<file path="config.mk">
export PLATFORM = asap7
export DESIGN_NAME = alu_share_arbiter
export DESIGN_NICKNAME = d
export VERILOG_FILES = /design/src/rtl/alu_share_arbiter.sv
export SDC_FILE = /design/constraint.sdc
export NUM_CORES = 1
export LEC_CHECK = 0
export BUFFER_PORTS_ARGS = -buffer_cell BUFx3_ASAP7_75t_R
export CORE_UTILIZATION = 50
export CORNER = BC
export CTS_BUF_LIST = BUFx8_ASAP7_75t_R
export CTS_CLUSTER_DIAMETER = 8
export DETAILED_ROUTE_END_ITERATION = 10
export GPL_TIMING_DRIVEN = 0
export PLACE_DENSITY = 0.78
export SLEW_MARGIN = 20
export SYNTH_ARGS = -nofsm -noshare
export SYNTH_HDL_FRONTEND = slang
export SYNTH_SLANG_ARGS = --single-unit
</file>
<file path="constraint.sdc">
# times in ps, capacitances in fF
create_clock -name clk -period 1070 [get_ports clk]
set_clock_uncertainty 20 [all_clocks]
set_input_delay 53.5 -clock clk [delete_from_list [all_inputs] [get_ports clk]]
set_output_delay 53.5 -clock clk [all_outputs]
set_load 2 [all_outputs]
</file>
<file path="src/rtl/alu_share_arbiter.sv">
// Round-robin share of one pipelined ALU between NUM_REQ requesters.
// Results return in issue order through a credit-protected response FIFO.
module alu_share_arbiter #(
  parameter int unsigned NUM_REQ   = 4,
  parameter int unsigned WIDTH     = 64,
  parameter int unsigned ALU_LAT   = 2,
  parameter int unsigned RSP_DEPTH = 4
) (
  input  logic                         clk,
  input  logic                         rst,
  input  logic [NUM_REQ-1:0]           req_valid,
  output logic [NUM_REQ-1:0]           req_ready,
  input  logic [4*NUM_REQ-1:0]         req_opcode,
  input  logic [WIDTH*NUM_REQ-1:0]     req_a,
  input  logic [WIDTH*NUM_REQ-1:0]     req_b,
  output logic [3:0]                   alu_opcode,
  output logic [WIDTH-1:0]             alu_input1,
  output logic [WIDTH-1:0]             alu_input2,
  input  logic [WIDTH-1:0]             alu_result,
  input  logic [2:0]                   alu_flags,
  output logic                         rsp_valid,
  input  logic                         rsp_ready,
  output logic [$clog2(NUM_REQ)-1:0]   rsp_id,
  output logic [WIDTH-1:0]             rsp_result,
  output logic [2:0]                   rsp_flags,
  output logic                         busy
);

  localparam int unsigned ID_W = $clog2(NUM_REQ);
  localparam int unsigned CW   = $clog2(RSP_DEPTH + 1);
  localparam int unsigned PW   = (RSP_DEPTH > 1) ? $clog2(RSP_DEPTH) : 1;

  logic [ID_W-1:0] rr_ptr;
  logic [ID_W-1:0] grant_id;
  logic            grant_any;
  logic            issue_ok;
  logic [CW-1:0]   credit_cnt;
  logic [CW-1:0]   credit_nxt;
  logic            pop;
  logic            push;
  int unsigned     idx;

  logic            tag_valid [ALU_LAT];
  logic [ID_W-1:0] tag_id    [ALU_LAT];

  logic [ID_W-1:0]  mem_id  [RSP_DEPTH];
  logic [WIDTH-1:0] mem_res [RSP_DEPTH];
  logic [2:0]       mem_fl  [RSP_DEPTH];
  logic [PW-1:0]    wr_ptr;
  logic [PW-1:0]    rd_ptr;
  logic [PW-1:0]    rd_nxt;
  logic [CW-1:0]    fifo_cnt;
  logic [CW-1:0]    fifo_cnt_nxt;

  function automatic logic [PW-1:0] ptr_inc(input logic [PW-1:0] p);
    return (p == PW'(RSP_DEPTH - 1)) ? '0 : p + PW'(1);
  endfunction

  assign issue_ok = !rst && (credit_cnt < CW'(RSP_DEPTH));
  assign pop      = rsp_valid & rsp_ready;
  assign push     = tag_valid[ALU_LAT-1];

  // Search upward from rr_ptr; iterating downward lets the nearest requester win.
  always_comb begin
    grant_any = 1'b0;
    grant_id  = '0;
    idx       = 0;
    if (issue_ok) begin
      for (int k = int'(NUM_REQ) - 1; k >= 0; k--) begin
        idx = int'(rr_ptr) + k;
        if (idx >= NUM_REQ) idx = idx - NUM_REQ;
        if (req_valid[idx]) begin
          grant_any = 1'b1;
          grant_id  = ID_W'(idx);
        end
      end
    end
  end

  always_comb begin
    req_ready = '0;
    if (grant_any) req_ready[grant_id] = 1'b1;
  end

  // Idle cycles drive zeros; the tag pipeline discards their results.
  always_comb begin
    alu_opcode = '0;
    alu_input1 = '0;
    alu_input2 = '0;
    if (grant_any) begin
      alu_opcode = req_opcode[4*grant_id +: 4];
      alu_input1 = req_a[WIDTH*grant_id +: WIDTH];
      alu_input2 = req_b[WIDTH*grant_id +: WIDTH];
    end
  end

  always_comb begin
    credit_nxt = credit_cnt;
    if (grant_any && !pop)      credit_nxt = credit_cnt + CW'(1);
    else if (!grant_any && pop) credit_nxt = credit_cnt - CW'(1);
  end

  always_ff @(posedge clk or posedge rst) begin
    if (rst) begin
      rr_ptr     <= '0;
      credit_cnt <= '0;
      busy       <= 1'b0;
    end else begin
      if (grant_any) rr_ptr <= (grant_id == ID_W'(NUM_REQ - 1)) ? '0 : grant_id + ID_W'(1);
      credit_cnt <= credit_nxt;
      busy       <= (credit_nxt != '0);
    end
  end

  // Tag shift register tracks which requester owns each ALU pipeline slot.
  always_ff @(posedge clk or posedge rst) begin
    if (rst) begin
      for (int s = 0; s < int'(ALU_LAT); s++) begin
        tag_valid[s] <= 1'b0;
        tag_id[s]    <= '0;
      end
    end else begin
      tag_valid[0] <= grant_any;
      tag_id[0]    <= grant_id;
      for (int s = 1; s < int'(ALU_LAT); s++) begin
        tag_valid[s] <= tag_valid[s-1];
        tag_id[s]    <= tag_id[s-1];
      end
    end
  end

  assign rd_nxt = pop ? ptr_inc(rd_ptr) : rd_ptr;

  always_comb begin
    fifo_cnt_nxt = fifo_cnt;
    if (push && !pop)      fifo_cnt_nxt = fifo_cnt + CW'(1);
    else if (!push && pop) fifo_cnt_nxt = fifo_cnt - CW'(1);
  end

  always_ff @(posedge clk) begin
    if (push) begin
      mem_id[wr_ptr]  <= tag_id[ALU_LAT-1];
      mem_res[wr_ptr] <= alu_result;
      mem_fl[wr_ptr]  <= alu_flags;
    end
  end

  // Head register is reloaded every edge; a write into an emptying FIFO is forwarded.
  always_ff @(posedge clk or posedge rst) begin
    if (rst) begin
      wr_ptr     <= '0;
      rd_ptr     <= '0;
      fifo_cnt   <= '0;
      rsp_valid  <= 1'b0;
      rsp_id     <= '0;
      rsp_result <= '0;
      rsp_flags  <= '0;
    end else begin
      if (push) wr_ptr <= ptr_inc(wr_ptr);
      rd_ptr    <= rd_nxt;
      fifo_cnt  <= fifo_cnt_nxt;
      rsp_valid <= (fifo_cnt_nxt != '0);
      if (fifo_cnt_nxt != '0) begin
        if (push && (wr_ptr == rd_nxt)) begin
          rsp_id     <= tag_id[ALU_LAT-1];
          rsp_result <= alu_result;
          rsp_flags  <= alu_flags;
        end else begin
          rsp_id     <= mem_id[rd_nxt];
          rsp_result <= mem_res[rd_nxt];
          rsp_flags  <= mem_fl[rd_nxt];
        end
      end
    end
  end

  a_no_overflow: assert property (@(posedge clk) disable iff (rst)
    !(push && (fifo_cnt == CW'(RSP_DEPTH))));

endmodule

</file>
**Word-level counts from Yosys, hierarchy flattened**

Memories as Yosys holds them, arrays and structs flattened. A register that Yosys moved wholly into a read port is not among the register bits.
Cells that the tools add are included.

- Word-level logic and storage cells: 100
- Memories kept: 3
- Output and inout port bits: 207
- Register bits after elaboration: 20
- Input bits: 602
- RAM bits: 276

Memories:

| name | words | bits a word | rd ports | clocked after Yosys merged registers in | wr ports | RTL line | text |
|---|---|---|---|---|---|---|---|
| mem_res | 4 | 64 | 1 | 1 | 1 | 47 | `logic [WIDTH-1:0] mem_res [RSP_DEPTH];` |
| mem_fl | 4 | 3 | 1 | 1 | 1 | 48 | `logic [2:0] mem_fl [RSP_DEPTH];` |
| mem_id | 4 | 2 | 1 | 1 | 1 | 46 | `logic [ID_W-1:0] mem_id [RSP_DEPTH];` |

- Multiplexer cells: 42
- Reduce and logical (&&, ||, !) cells: 12
- Order comparisons: 11
- Add/subtract/negate cells: 14
- Bitwise gates (word level): 1
- Shift operators: 3
- Eq/ne operators: 3

Operator list:

| cell | number |
|---|---|
| $shiftx A256 B9 Y64 | 2 |
| $mux W32 | 8 |
| $lt A32 B3 Y1 const B | 4 |
| $mux W64 | 2 |
| $mux W2 | 9 |
| $shiftx A16 B5 Y4 | 1 |
| $mux W1 | 12 |
| $mux W3 | 4 |
| $sub A3 B3 Y4 const B | 3 |
| $ge A3 B3 Y1 const B | 3 |
| $bmux W1 S2 | 4 |
| $mux W4 | 2 |
| $add A2 B1 Y2 const B | 3 |
| $add A2 B2 Y3 const B | 2 |
| $add A3 B1 Y3 const B | 2 |
| $eq A2 B2 Y1 const B | 3 |
| $logic_and A1 B1 Y1 | 6 |
| $reduce_bool A3 Y1 | 2 |
| $sub A3 B1 Y3 const B | 2 |
| $logic_not A1 Y1 | 4 |
| $sub A2 B3 Y4 const B | 1 |
| $add A2 B1 Y3 const B | 1 |
| $ge A2 B3 Y1 const B | 1 |
| $lt A2 B3 Y1 const B | 1 |
| other kinds (4) | 4 |

**Depth between registers and ports, before layout**

Gate-level depths: netlist of run 1.

- Word-level depth: 16
- Depth in mapped cells: 11

**Least setup slack after synthesis of run 1**

Ideal clock, no wire load.

- Path kind: input-to-output
- Start point: input rst
- End point: output alu_input1[2]
- Data required time: 996.5 ps
- Cell stages on the path: 8
- Slack: 570.2 ps
- Data arrival time: 426.3 ps
- Path buffers: 2
- Path through: INVx1 -> AND2x2 -> OA211x2 -> NAND2x2 -> INVx1 -> BUFx2 -> BUFx2 -> OA211x2

- Longest elaborated chain between the ends: 5
- Elaborated cells on any way between the ends: 6
- Classes of those cells: shift (1); mux (3); reduce/logical (2)

Ends and longest elaborated chain:

| what | RTL line | text |
|---|---|---|
| start: declaration | 10 | `input logic rst,` |
| $logic_not A1 Y1 (no line) * | n/a |  |
| $logic_and A1 B1 Y1 * | 59 | `assign issue_ok = !rst && (credit_cnt < CW'(RSP_DEPTH));` |
| $mux W2 | 68 | `if (issue_ok) begin` |
| $shiftx A256 B9 Y64 | 92 | `alu_input1 = req_a[WIDTH*grant_id +: WIDTH];` |
| $mux W64 * | 90 | `if (grant_any) begin` |
| end: declaration | 17 | `output logic [WIDTH-1:0] alu_input1,` |

Mark *: on every way between the ends. The rest lies on a longest branch, timed or not.

**Final worst setup path of run 1**

- Start point: input rst
- End point: output alu_input2[32]

- Longest elaborated chain between the ends: 5
- Elaborated cells on any way between the ends: 6
- Classes of those cells: shift (1); mux (3); reduce/logical (2)

Ends and longest elaborated chain:

| what | RTL line | text |
|---|---|---|
| $logic_not A1 Y1 (no line) * | n/a |  |
| $logic_and A1 B1 Y1 * | 59 |  |
| $mux W2 | 68 |  |
| $shiftx A256 B9 Y64 | 93 | `alu_input2 = req_b[WIDTH*grant_id +: WIDTH];` |
| $mux W64 * | 90 |  |
| end: declaration | 18 | `output logic [WIDTH-1:0] alu_input2,` |

Marks and branches as above.

==> run_results.csv, run 1 <==
group,metric,value,unit
status,outcome,"finished clean",
global_route,grt_use_total,20.92,%
critical_path,rr_worst_depth,9,
critical_path,required,997,ps
timing,finalHoldViolations,0,
yosys,synth_compound_area_share,27.80,%
yosys,synth_fa_ha_area_share,0,%
hold_path,hold_class,"in -> reg",
power,p_leak,288.5,nW
critical_path,crit_arrival,382,ps
die,coreArea,691.6,um2
routing,post_drt_wl_per_cell,3.386,um
yosys,yosys.area_share.simple,30.14,%
clock_tree,cts_setup_buffers,0,
global_route,grt_max_degree,43,
routing,vias_per_cell,8.301,
routing,vias,36002,
timing,fin_crit_sh,42.57,%
yosys,avgSynthCellArea,0.1175,um2
global_route,grt_overflow,0,
critical_path,crit_fanout,42,
global_route,grt_pass1_wl,20160,um
placement,portBuffers,807,
yosys,synth_xor_area_share,0.3204,%
layout,fin_area,453.2,um2
critical_path,r2r_setup_slack,749,ps
yosys,ys.flop_type,"DFFHQNx1",
routing,totalWireLength,14690,um
yosys,async_flop_share,24.38,%
yosys,synth_top_cell_by_area,"DFFHQNx1",
routing,route.m3.wl,6003,um
routing,top_layer_used,"M7",
timing,setup_viol,0,
timing,slew_headroom,69.65,%
routing,wl_m2,4329,um
power,peakVddDrop,3.436,mV
layout,nFillCells,3998,
placement,placed_cell_area,432.6,um2
job,maxCapViolCount,0,
yosys,synth_comb_area_leader,"simple AND/OR/NAND/NOR gates",
placement,place.gp.congestion,0.7998,
routing,wl_m4,3164,um
layout,seq_area,114.2,um2
die,start_util,50.66,%
clock_tree,clockRootBuffer,"BUFx8",
clock_tree,insertion_delay,66,ps
critical_path,crit_path_start_kind,"input pin",
critical_path,worstSetupStartpoint,"rst",
routing,drt_iter0_drc,1067,
die,die_w,28.47,um
clock_tree,cts_buffers,41,
yosys,synth_seq_cells,365,
die,dieArea,810.6,um2
yosys,synth.top_cell.area_share,22.97,%
die,rows,97,
timing,whs,6.165,ps
clock_tree,cts_sinks,365,
layout,drive_above_1_share,45.68,%
placement,dp.cells,4122,
yosys,synth_cell_types,38,
layout,syn_to_final_growth,29.35,%
yosys,yosys_warnings,1,
routing,ant_nets,0,
routing,first_pass_iters,6,
power,cellPowerDensity,7843,nW/um2
die,pin_count,809,
yosys,yosysSeqAreaShare,32.60,%
layout,instances_no_fill,4337,
timing,fin_setup_tns,0,ps
routing,drcViolationCount,0,
power,power,3.554,mW
timing,drv_slew,0,
die,die_height,28.47,um
critical_path,critPathCaptureType,"primary output",
timing,min_period,455.5,ps
critical_path,critPathCapture,"alu_input2[32]",
layout,antenna_cells,0,
critical_path,r2r-end,"rsp_result[57]",
placement,dp_hpwl,11650,um
global_route,grt_pass1_vias,31419,
yosys,synth_cells,2982,
layout,design.final.nets,4663,
critical_path,rr_startpoint,"rsp_valid",
yosys,ys_top_cells_by_area,"DFFHQNx1 23%, AO21x1 10%, DFFASRHQNx1 9.6%",
clock_tree,cts_buffer_depth,3,
clock_tree,htreeDepth,2,
timing,rsz0062_at_grt,"no",
clock_tree,tritoncts,"built",
timing,max_freq,2195,MHz
layout,multi_input_comb_area,204.1,um2
yosys,synth_area,350.4,um2
timing,tightest_slew,97.11,ps
clock_tree,ctsResizeCount,0,
clock_tree,clk_pin_slew_worst_paths,13,ps
critical_path,crit_type,"in -> out",
## worst min path at each step
stage,startpoint,endpoint,slack (ps),depth (start not counted)
6_report,alu_result[35],mem_res[0][35],6,4
5_1_grt,alu_result[36],mem_res[0][36],3,4
4_1_cts,alu_result[36],mem_res[0][36],2,4
3_5_place_dp,tag_id[2],tag_id[0],12,1
3_3_place_gp,tag_id[2],tag_id[0],11,1
2_1_floorplan,tag_valid[1],push,11,1
## routing by layer
layer	global-route usage, %	vias up
M7	0.1597	-
M6	0	2
M5	9.386	38
M4	15.56	792
M3	36.48	3962
M2	42.87	18491
M1	-	12717
## state kept, by name, summed over array words and instances, names as in the netlist, 2 cells and up
signal / flops
mem_res: 256
rsp_result: 64
mem_fl: 12
mem_id: 8
tag_id: 4
credit_cnt: 3
fifo_cnt: 3
rsp_flags: 3
rd_ptr: 2
rr_ptr: 2
rsp_id: 2
wr_ptr: 2
## report_power, final
part	internal, mW	switching, mW
clock	0.225	0.192
sequential	0.960	0.181
combinational	1.01	0.991
## cell usage in the layout, fill, tap and decap left out, types with 2 or more instances in the layout
cell / netlist / layout
BUFx8: 0 / 52
BUFx3: 6 / 813
OR3x1: 210 / 210
INVx1: 173 / 191
NAND2x2: 2 / 2
INVx2: 2 / 5
OA33x2: 11 / 11
NOR2x1: 317 / 317
AND4x1: 4 / 4
BUFx2: 308 / 447
XNOR2x2: 6 / 6
OAI21x1: 4 / 4
AOI21x1: 6 / 6
DFFHQNx1: 276 / 276
DFFASRHQNx1: 89 / 89
INVx3: 2 / 4
AO21x1: 413 / 413
AND3x1: 347 / 347
BUFx6f: 8 / 8
BUFx16f: 0 / 2
OA21x2: 150 / 150
OR4x1: 62 / 62
NAND3x1: 2 / 2
AO221x1: 67 / 67
TIEHIx1: 1 / 89
OR2x2: 2 / 2
AO33x2: 58 / 58
AOI221x1: 4 / 4
OA211x2: 191 / 191
AND2x2: 114 / 114
AO32x1: 7 / 7
NAND2x1: 132 / 132
## per-stage QoR
step / worst slack (ps) / util [%]
detailed placement: 645.5 / 62.55
finish: 614.5 / 65.53
CTS: 628.5 / 65.53
global route: 604.7 / 65.53
floorplan: 570.2 / -
global placement: 425.1 / 62.45
## critical path, cell delays in order
cell     delay, ps
BUFx2           10
BUFx3           11
BUFx2           14
INVx3            9
BUFx16f         18
AND2x2          34
OA211x2         30
NAND2x2         21
INVx1           34
BUFx2           34
BUFx2           29
OA211x2         27
BUFx3           15
## layout make-up
cell class / count / share of cell area (%)
buffer: 322 / 5.328
tie: 89 / 0.8590
multi-input combinational: 2117 / 45.04
timing repair buffer: 948 / 17.95
sequential: 365 / 25.20
inverter: 177 / 1.734
clock buffer: 52 / 2.007
clock inverter: 24 / 0.3088
tap: 243 / 1.564
## cells in the mapped netlist (all sizes together), types with 2 or more instances
cell type and instances:
AND2 114, OR2 2, AO32 7, NAND2 134, INV 177, DFFHQN 276, DFFASRHQN 89, OR3 210
AOI21 6, OA33 11, BUF 322, AO33 58, AND3 347, XNOR2 6, OA211 191, NOR2 317
AND4 4, OAI21 4, AOI221 4, AO21 413, NAND3 2, AO221 67, OA21 150, OR4 62
## logic make-up (layout without fill, tap and decap cells)
logic type,after synthesis,in the layout
AND/OR/NAND/NOR,1193,1193
AO/OA/AOI/OAI,917,917
buffers and inverters,499,1523
flip-flops,365,365
XOR/XNOR,7,7
other,1,89
## timing repair
item                       CTS  global route
setup endpoints to repair    0             0
hold buffers               139             0
hold endpoints to repair   296             0
Note: power is estimated with default switching activity, not from simulation.
==> inputs of run 2 (changes only) <==
- PLACE_DENSITY: 0.78 -> 0.81
- clock period: 1070 -> 390 ps (I/O delays scaled with it)
==> run 2 against run 1 <==
- final area grew 3.4%
- clock power grew to 2.7 times the previous value
- sequential cell count is the same
- core utilization grew 2.2 points
- global-route usage grew 0.34 points
- total power grew to 2.8 times the previous value
- critical path type is now reg -> out
- highest routed layer unchanged
==> run_results.csv, run 2 (same netlist as run 1, synthesis figures left out) <==
group,metric,value,unit
die,start_util,50.66,%
routing,drt_iter0_drc,1027,
layout,drive_above_1_share,48.43,%
global_route,grt_overflow,0,
power,power,9.930,mW
layout,seq_area,114.2,um2
power,p_leak,298.0,nW
clock_tree,tritoncts,"built",
placement,dp_hpwl,11890,um
clock_tree,htreeDepth,2,
critical_path,critPathCaptureType,"primary output",
critical_path,path_cells,"BUFx3, NAND2x1, AO22x1, AO221x1, NAND2x2, BUFx2, BUFx2, OR3x1, OA211x2, BUFx3",
clock_tree,clockRootBuffer,"BUFx8",
routing,post_drt_wl_per_cell,3.285,um
layout,multi_input_comb_area,204.1,um2
timing,finalHoldViolations,0,
clock_tree,clk_pin_slew_worst_paths,14,ps
routing,first_pass_iters,4,
clock_tree,cts_buffers,40,
critical_path,required,351,ps
die,rows,97,
die,die_w,28.47,um
timing,min_period,379.9,ps
die,dieArea,810.6,um2
layout,design.final.nets,4879,
timing,whs,2.394,ps
critical_path,slowest_delay,47,ps
placement,place.gp.congestion,0.7741,
routing,ant_nets,0,
clock_tree,insertion_delay,63,ps
job,maxCapViolCount,0,
placement,place_ws,52.53,ps
timing,fin_ws,10.13,ps
timing,slew_headroom,68.35,%
layout,largest_reg_flops,256,
critical_path,cp_slowest_cell,"DFFASRHQNx1",
routing,vias_per_cell,8.193,
power,peakVddDrop,9.982,mV
layout,top_register,"mem_res",
global_route,grt_pass1_wl,20620,um
layout,final_cell_mix,"816 x BUFx3, 661 x BUFx2, 413 x AO21x1",
timing,max_freq,2632,MHz
critical_path,crit_path_start_kind,"flip-flop",
timing,tightest_slew,101.3,ps
timing,drv_slew,0,
timing,fin_crit_sh,97.40,%
critical_path,rr_startpoint,"rsp_valid",
die,die_height,28.47,um
critical_path,crit_arrival,340,ps
layout,final_common_cell,"BUFx3",
timing,setup_viol,0,
global_route,grt_use_total,21.26,%
routing,drcViolationCount,0,
status,outcome,"finished clean",
die,pin_count,809,
critical_path,crit_type,"reg -> out",
routing,vias,37279,
critical_path,crit_fanout,10,
routing,totalWireLength,14950,um
layout,antenna_cells,0,
die,coreArea,691.6,um2
layout,nFillCells,3734,
placement,portBuffers,807,
layout,syn_to_final_growth,33.72,%
clock_tree,cts_sinks,365,
clock_tree,cts_buffer_depth,3,
timing,fin_setup_tns,0,ps
hold_path,hp-start,"alu_result[36]",
power,cellPowerDensity,21190,nW/um2
layout,reg_top3,"mem_res: 256 flops, rsp_result: 64 flops, mem_fl: 12 flops",
critical_path,worstSetupStartpoint,"rr_ptr[1]",
global_route,grt_max_degree,42,
timing,rsz0062_at_grt,"no",
global_route,grt_pass1_vias,32687,
hold_path,hold_class,"in -> reg",
[run 2: cell types whose count changed in the layout (fill, tap and decap cells not counted)]
cell          change
BUFx2           +214
BUFx3             +3
BUFx8             -1
CKINVDCx5p33      -1
INVx1             -3
INVx3             +1
[run 2: power by group]
group	internal (mW)	leakage [nW]	switching, mW
logic	2.90	236	2.78
registers	2.63	54.1	0.496
clock network	0.601	8.19	0.513
[run 2: area by class of cell]
type	count	area share [%]
tie	89	0.8309
tap	243	1.512
timing repair buffer	1165	20.75
multi-input combinational	2117	43.57
clock buffer	51	1.905
inverter	177	1.684
clock inverter	21	0.2116
buffer	322	5.153
sequential	365	24.38
[run 2: worst max-delay path: cells and delay by family, from the launching register on]
family / cells / cell delay (ps)
buf+inv: 4 / 99
compound gates: 3 / 69
simple gates: 3 / 53
flops: 1 / 47
[run 2: worst paths after layout]
| kind | end | slack, ps | cells after the start |
|---|---|---|---|
| worst max-delay path | alu_input2[32] | 10 | 10 |
| worst min-delay path | mem_res[1][36] | 2 | 6 |
| worst max register to register | rsp_result[59] | 71 | 9 |
| worst min register to register | tag_id[1] | 11 | 1 |
| max in group asynchronous | rsp_flags[0] | 274 | 8 |
| min in group asynchronous | rsp_result[49] | 8 | 7 |
[run 2: what timing repair did]
action                                 CTS  global route
setup buffers                            2             1
setup endpoints to repair               60            17
resized for setup                        1             1
pin swaps                                0             0
endpoints found under the hold margin  434             0
hold buffers                           353             0
[run 2: stage by stage]
step / std cells / utilization (%) / cell area (um2)
final: 4550 / 67.75 / 468.5
after detailed placement: 4122 / 62.55 / 432.6
after global placement: 4120 / 62.45 / 431.9
after floorplan: 3070 / - / 354.2
after CTS: 4549 / 67.73 / 468.4
after global routing: 4550 / 67.75 / 468.5
[run 2: per-layer routing]
layer	up-vias	track usage, %	wire (um)
M1	13146	-	-
M2	19078	43.28	4181
M3	4119	38.94	6391
M4	862	14.18	3117
M5	68	9.019	1187
M6	6	0.2232	64
M7	-	0	3
==> inputs of run 3 (changes only) <==
- GPL_ROUTABILITY_DRIVEN: not set -> 0
- PLACE_DENSITY: 0.81 -> 0.78
- clock period: 390 -> 380 ps (I/O delays scaled with it)
==> run 3 against run 2 <==
- die area unchanged
- sequential cell count unchanged
- worst hold slack about the same
- largest power group unchanged
- register-to-register slack worse by 6 ps
- combinational power up 2%
- critical endpoint is now alu_input2[54]
- clock power about the same
- critical path type unchanged
- wire length down 0.43%
- total power up 2.5%
==> run_results.csv, run 3 (same netlist as run 1, synthesis figures left out) <==
group,metric,value,unit
timing,setup_viol,0,
global_route,grt_use_total,21.23,%
layout,seq_area,114.2,um2
timing,finalHoldViolations,0,
timing,fin_ws,10.42,ps
routing,wl_m2,4281,um
clock_tree,clk_pin_slew_worst_paths,11,ps
power,peakVddDrop,9.437,mV
timing,drv_slew,0,
layout,top_register,"mem_res",
timing,max_freq,2706,MHz
clock_tree,htreeDepth,2,
placement,place_ws,36.51,ps
routing,post_drt_wl_per_cell,3.231,um
routing,route.m3.wl,6028,um
die,rows,97,
clock_tree,tritoncts,"built",
global_route,grt_pass1_wl,20580,um
die,die_height,28.47,um
routing,wl_m4,3277,um
timing,rsz0062_at_grt,"no",
clock_tree,clockRootBuffer,"BUFx8",
die,die_w,28.47,um
layout,syn_to_final_growth,34.82,%
die,dieArea,810.6,um2
critical_path,crit_type,"reg -> out",
power,p_leak,300.0,nW
critical_path,critPathCaptureType,"primary output",
layout,multi_input_comb_area,204.1,um2
layout,design.final.nets,4933,
layout,final_cell_mix,"816 x BUFx3, 713 x BUFx2, 413 x AO21x1",
global_route,grt_pass1_vias,32898,
status,outcome,"finished clean",
layout,final_common_cell,"BUFx3",
layout,antenna_cells,0,
routing,first_pass_iters,6,
die,coreArea,691.6,um2
layout,drive_above_1_share,49.07,%
critical_path,crit_fanout,10,
critical_path,r2r_setup_slack,65,ps
placement,portBuffers,807,
routing,ant_nets,0,
layout,reg_top3,"mem_res: 256 flops, rsp_result: 64 flops, mem_fl: 12 flops",
clock_tree,insertion_delay,65,ps
timing,fin_crit_sh,97.26,%
timing,slew_headroom,61.47,%
placement,dp_hpwl,11630,um
critical_path,cp_slowest_cell,"DFFASRHQNx1",
routing,vias_per_cell,8.062,
layout,largest_reg_flops,256,
routing,vias,37133,
clock_tree,cts_buffers,42,
routing,drt_iter0_drc,858,
routing,drcViolationCount,0,
job,maxCapViolCount,0,
routing,totalWireLength,14880,um
layout,finalCoreUtilization,68.30,%
power,cellPowerDensity,21540,nW/um2
die,start_util,50.66,%
timing,tightest_slew,123.3,ps
layout,nFillCells,3853,
timing,min_period,369.6,ps
critical_path,path_cells,"BUFx3, NAND2x1, AO22x1, AO221x1, NAND2x2, BUFx3, BUFx2, OR3x1, OA211x2, BUFx3",
critical_path,crit_arrival,331,ps
global_route,grt_overflow,0,
clock_tree,cts_sinks,365,
critical_path,crit_top_cell,"BUFx3",
critical_path,crit_path_start_kind,"flip-flop",
hold_path,hold_class,"in -> async",
die,pin_count,809,
critical_path,slowest_delay,44,ps
global_route,grt_max_degree,36,
critical_path,required,341,ps
clock_tree,cts_buffer_depth,3,
[run 3: area by class of cell]
type,instances,area share (%)
clock inverter,29,0.3735
buffer,321,5.099
timing repair buffer,1218,21.40
tie,89,0.8241
tap,243,1.500
multi-input combinational,2117,43.21
clock buffer,47,1.741
inverter,177,1.670
sequential,365,24.18
[run 3: per-stage QoR]
stage / total power, mW / TNS (ps) / instances / hold WS, ps / area [um2]
6_report: 10.17 / 0 / 4606 / 2.355 / 472.4
5_1_grt: 10.41 / 0 / 4606 / 0.2146 / 472.4
4_1_cts: 10.06 / 0 / 4607 / 0.1703 / 472.4
3_5_place_dp: 8.723 / 0 / 4122 / 10.71 / 432.6
3_3_place_gp: 8.684 / -5060 / 4120 / 11.39 / 431.9
2_1_floorplan: 7.549 / 0 / 3070 / 2.577 / 354.2
[run 3: final timing paths]
path | startpoint | end | cells past startpoint
max in group asynchronous | rst | rsp_result[36] | 8
min in group clk | alu_result[49] | mem_res[3][49] | 6
hold reg to reg | tag_id[2] | tag_id[0] | 1
setup / recovery | rr_ptr[1] | alu_input2[54] | 10
hold / removal | rst | rsp_result[58] | 6
setup reg to reg | rsp_valid | rsp_result[59] | 9
[run 3: what timing repair did]
action	in CTS	in global routing
gates resized for setup	2	1
endpoints found under the hold margin	404	0
endpoints found under the setup margin	64	67
hold buffers	407	0
setup buffers	2	0
[run 3: metal layers]
metal / vias up / GRT usage, % / share of wire, %
M1: 13256 / - / -
M2: 19138 / 43.40 / 29
M3: 3911 / 36.57 / 41
M4: 798 / 15.80 / 22
M5: 24 / 10.07 / 8.3
M6: 6 / 0.2309 / 0.33
M7: - / 0.1875 / 0.11
[run 3: critical path, delay by kind of cell (launching register included)]
family                 cells  cell delay (ps)
buffers and inverters      4               91
DFF                        1               44
AOI/OAI and AO/OA          3               67
and+or+nand+nor            3               52
[run 3: where the power goes]
group	internal [mW]	switching [mW]	total, mW
clock network	0.580	0.549	1.13
registers	2.70	0.508	3.21
logic	2.99	2.85	5.83
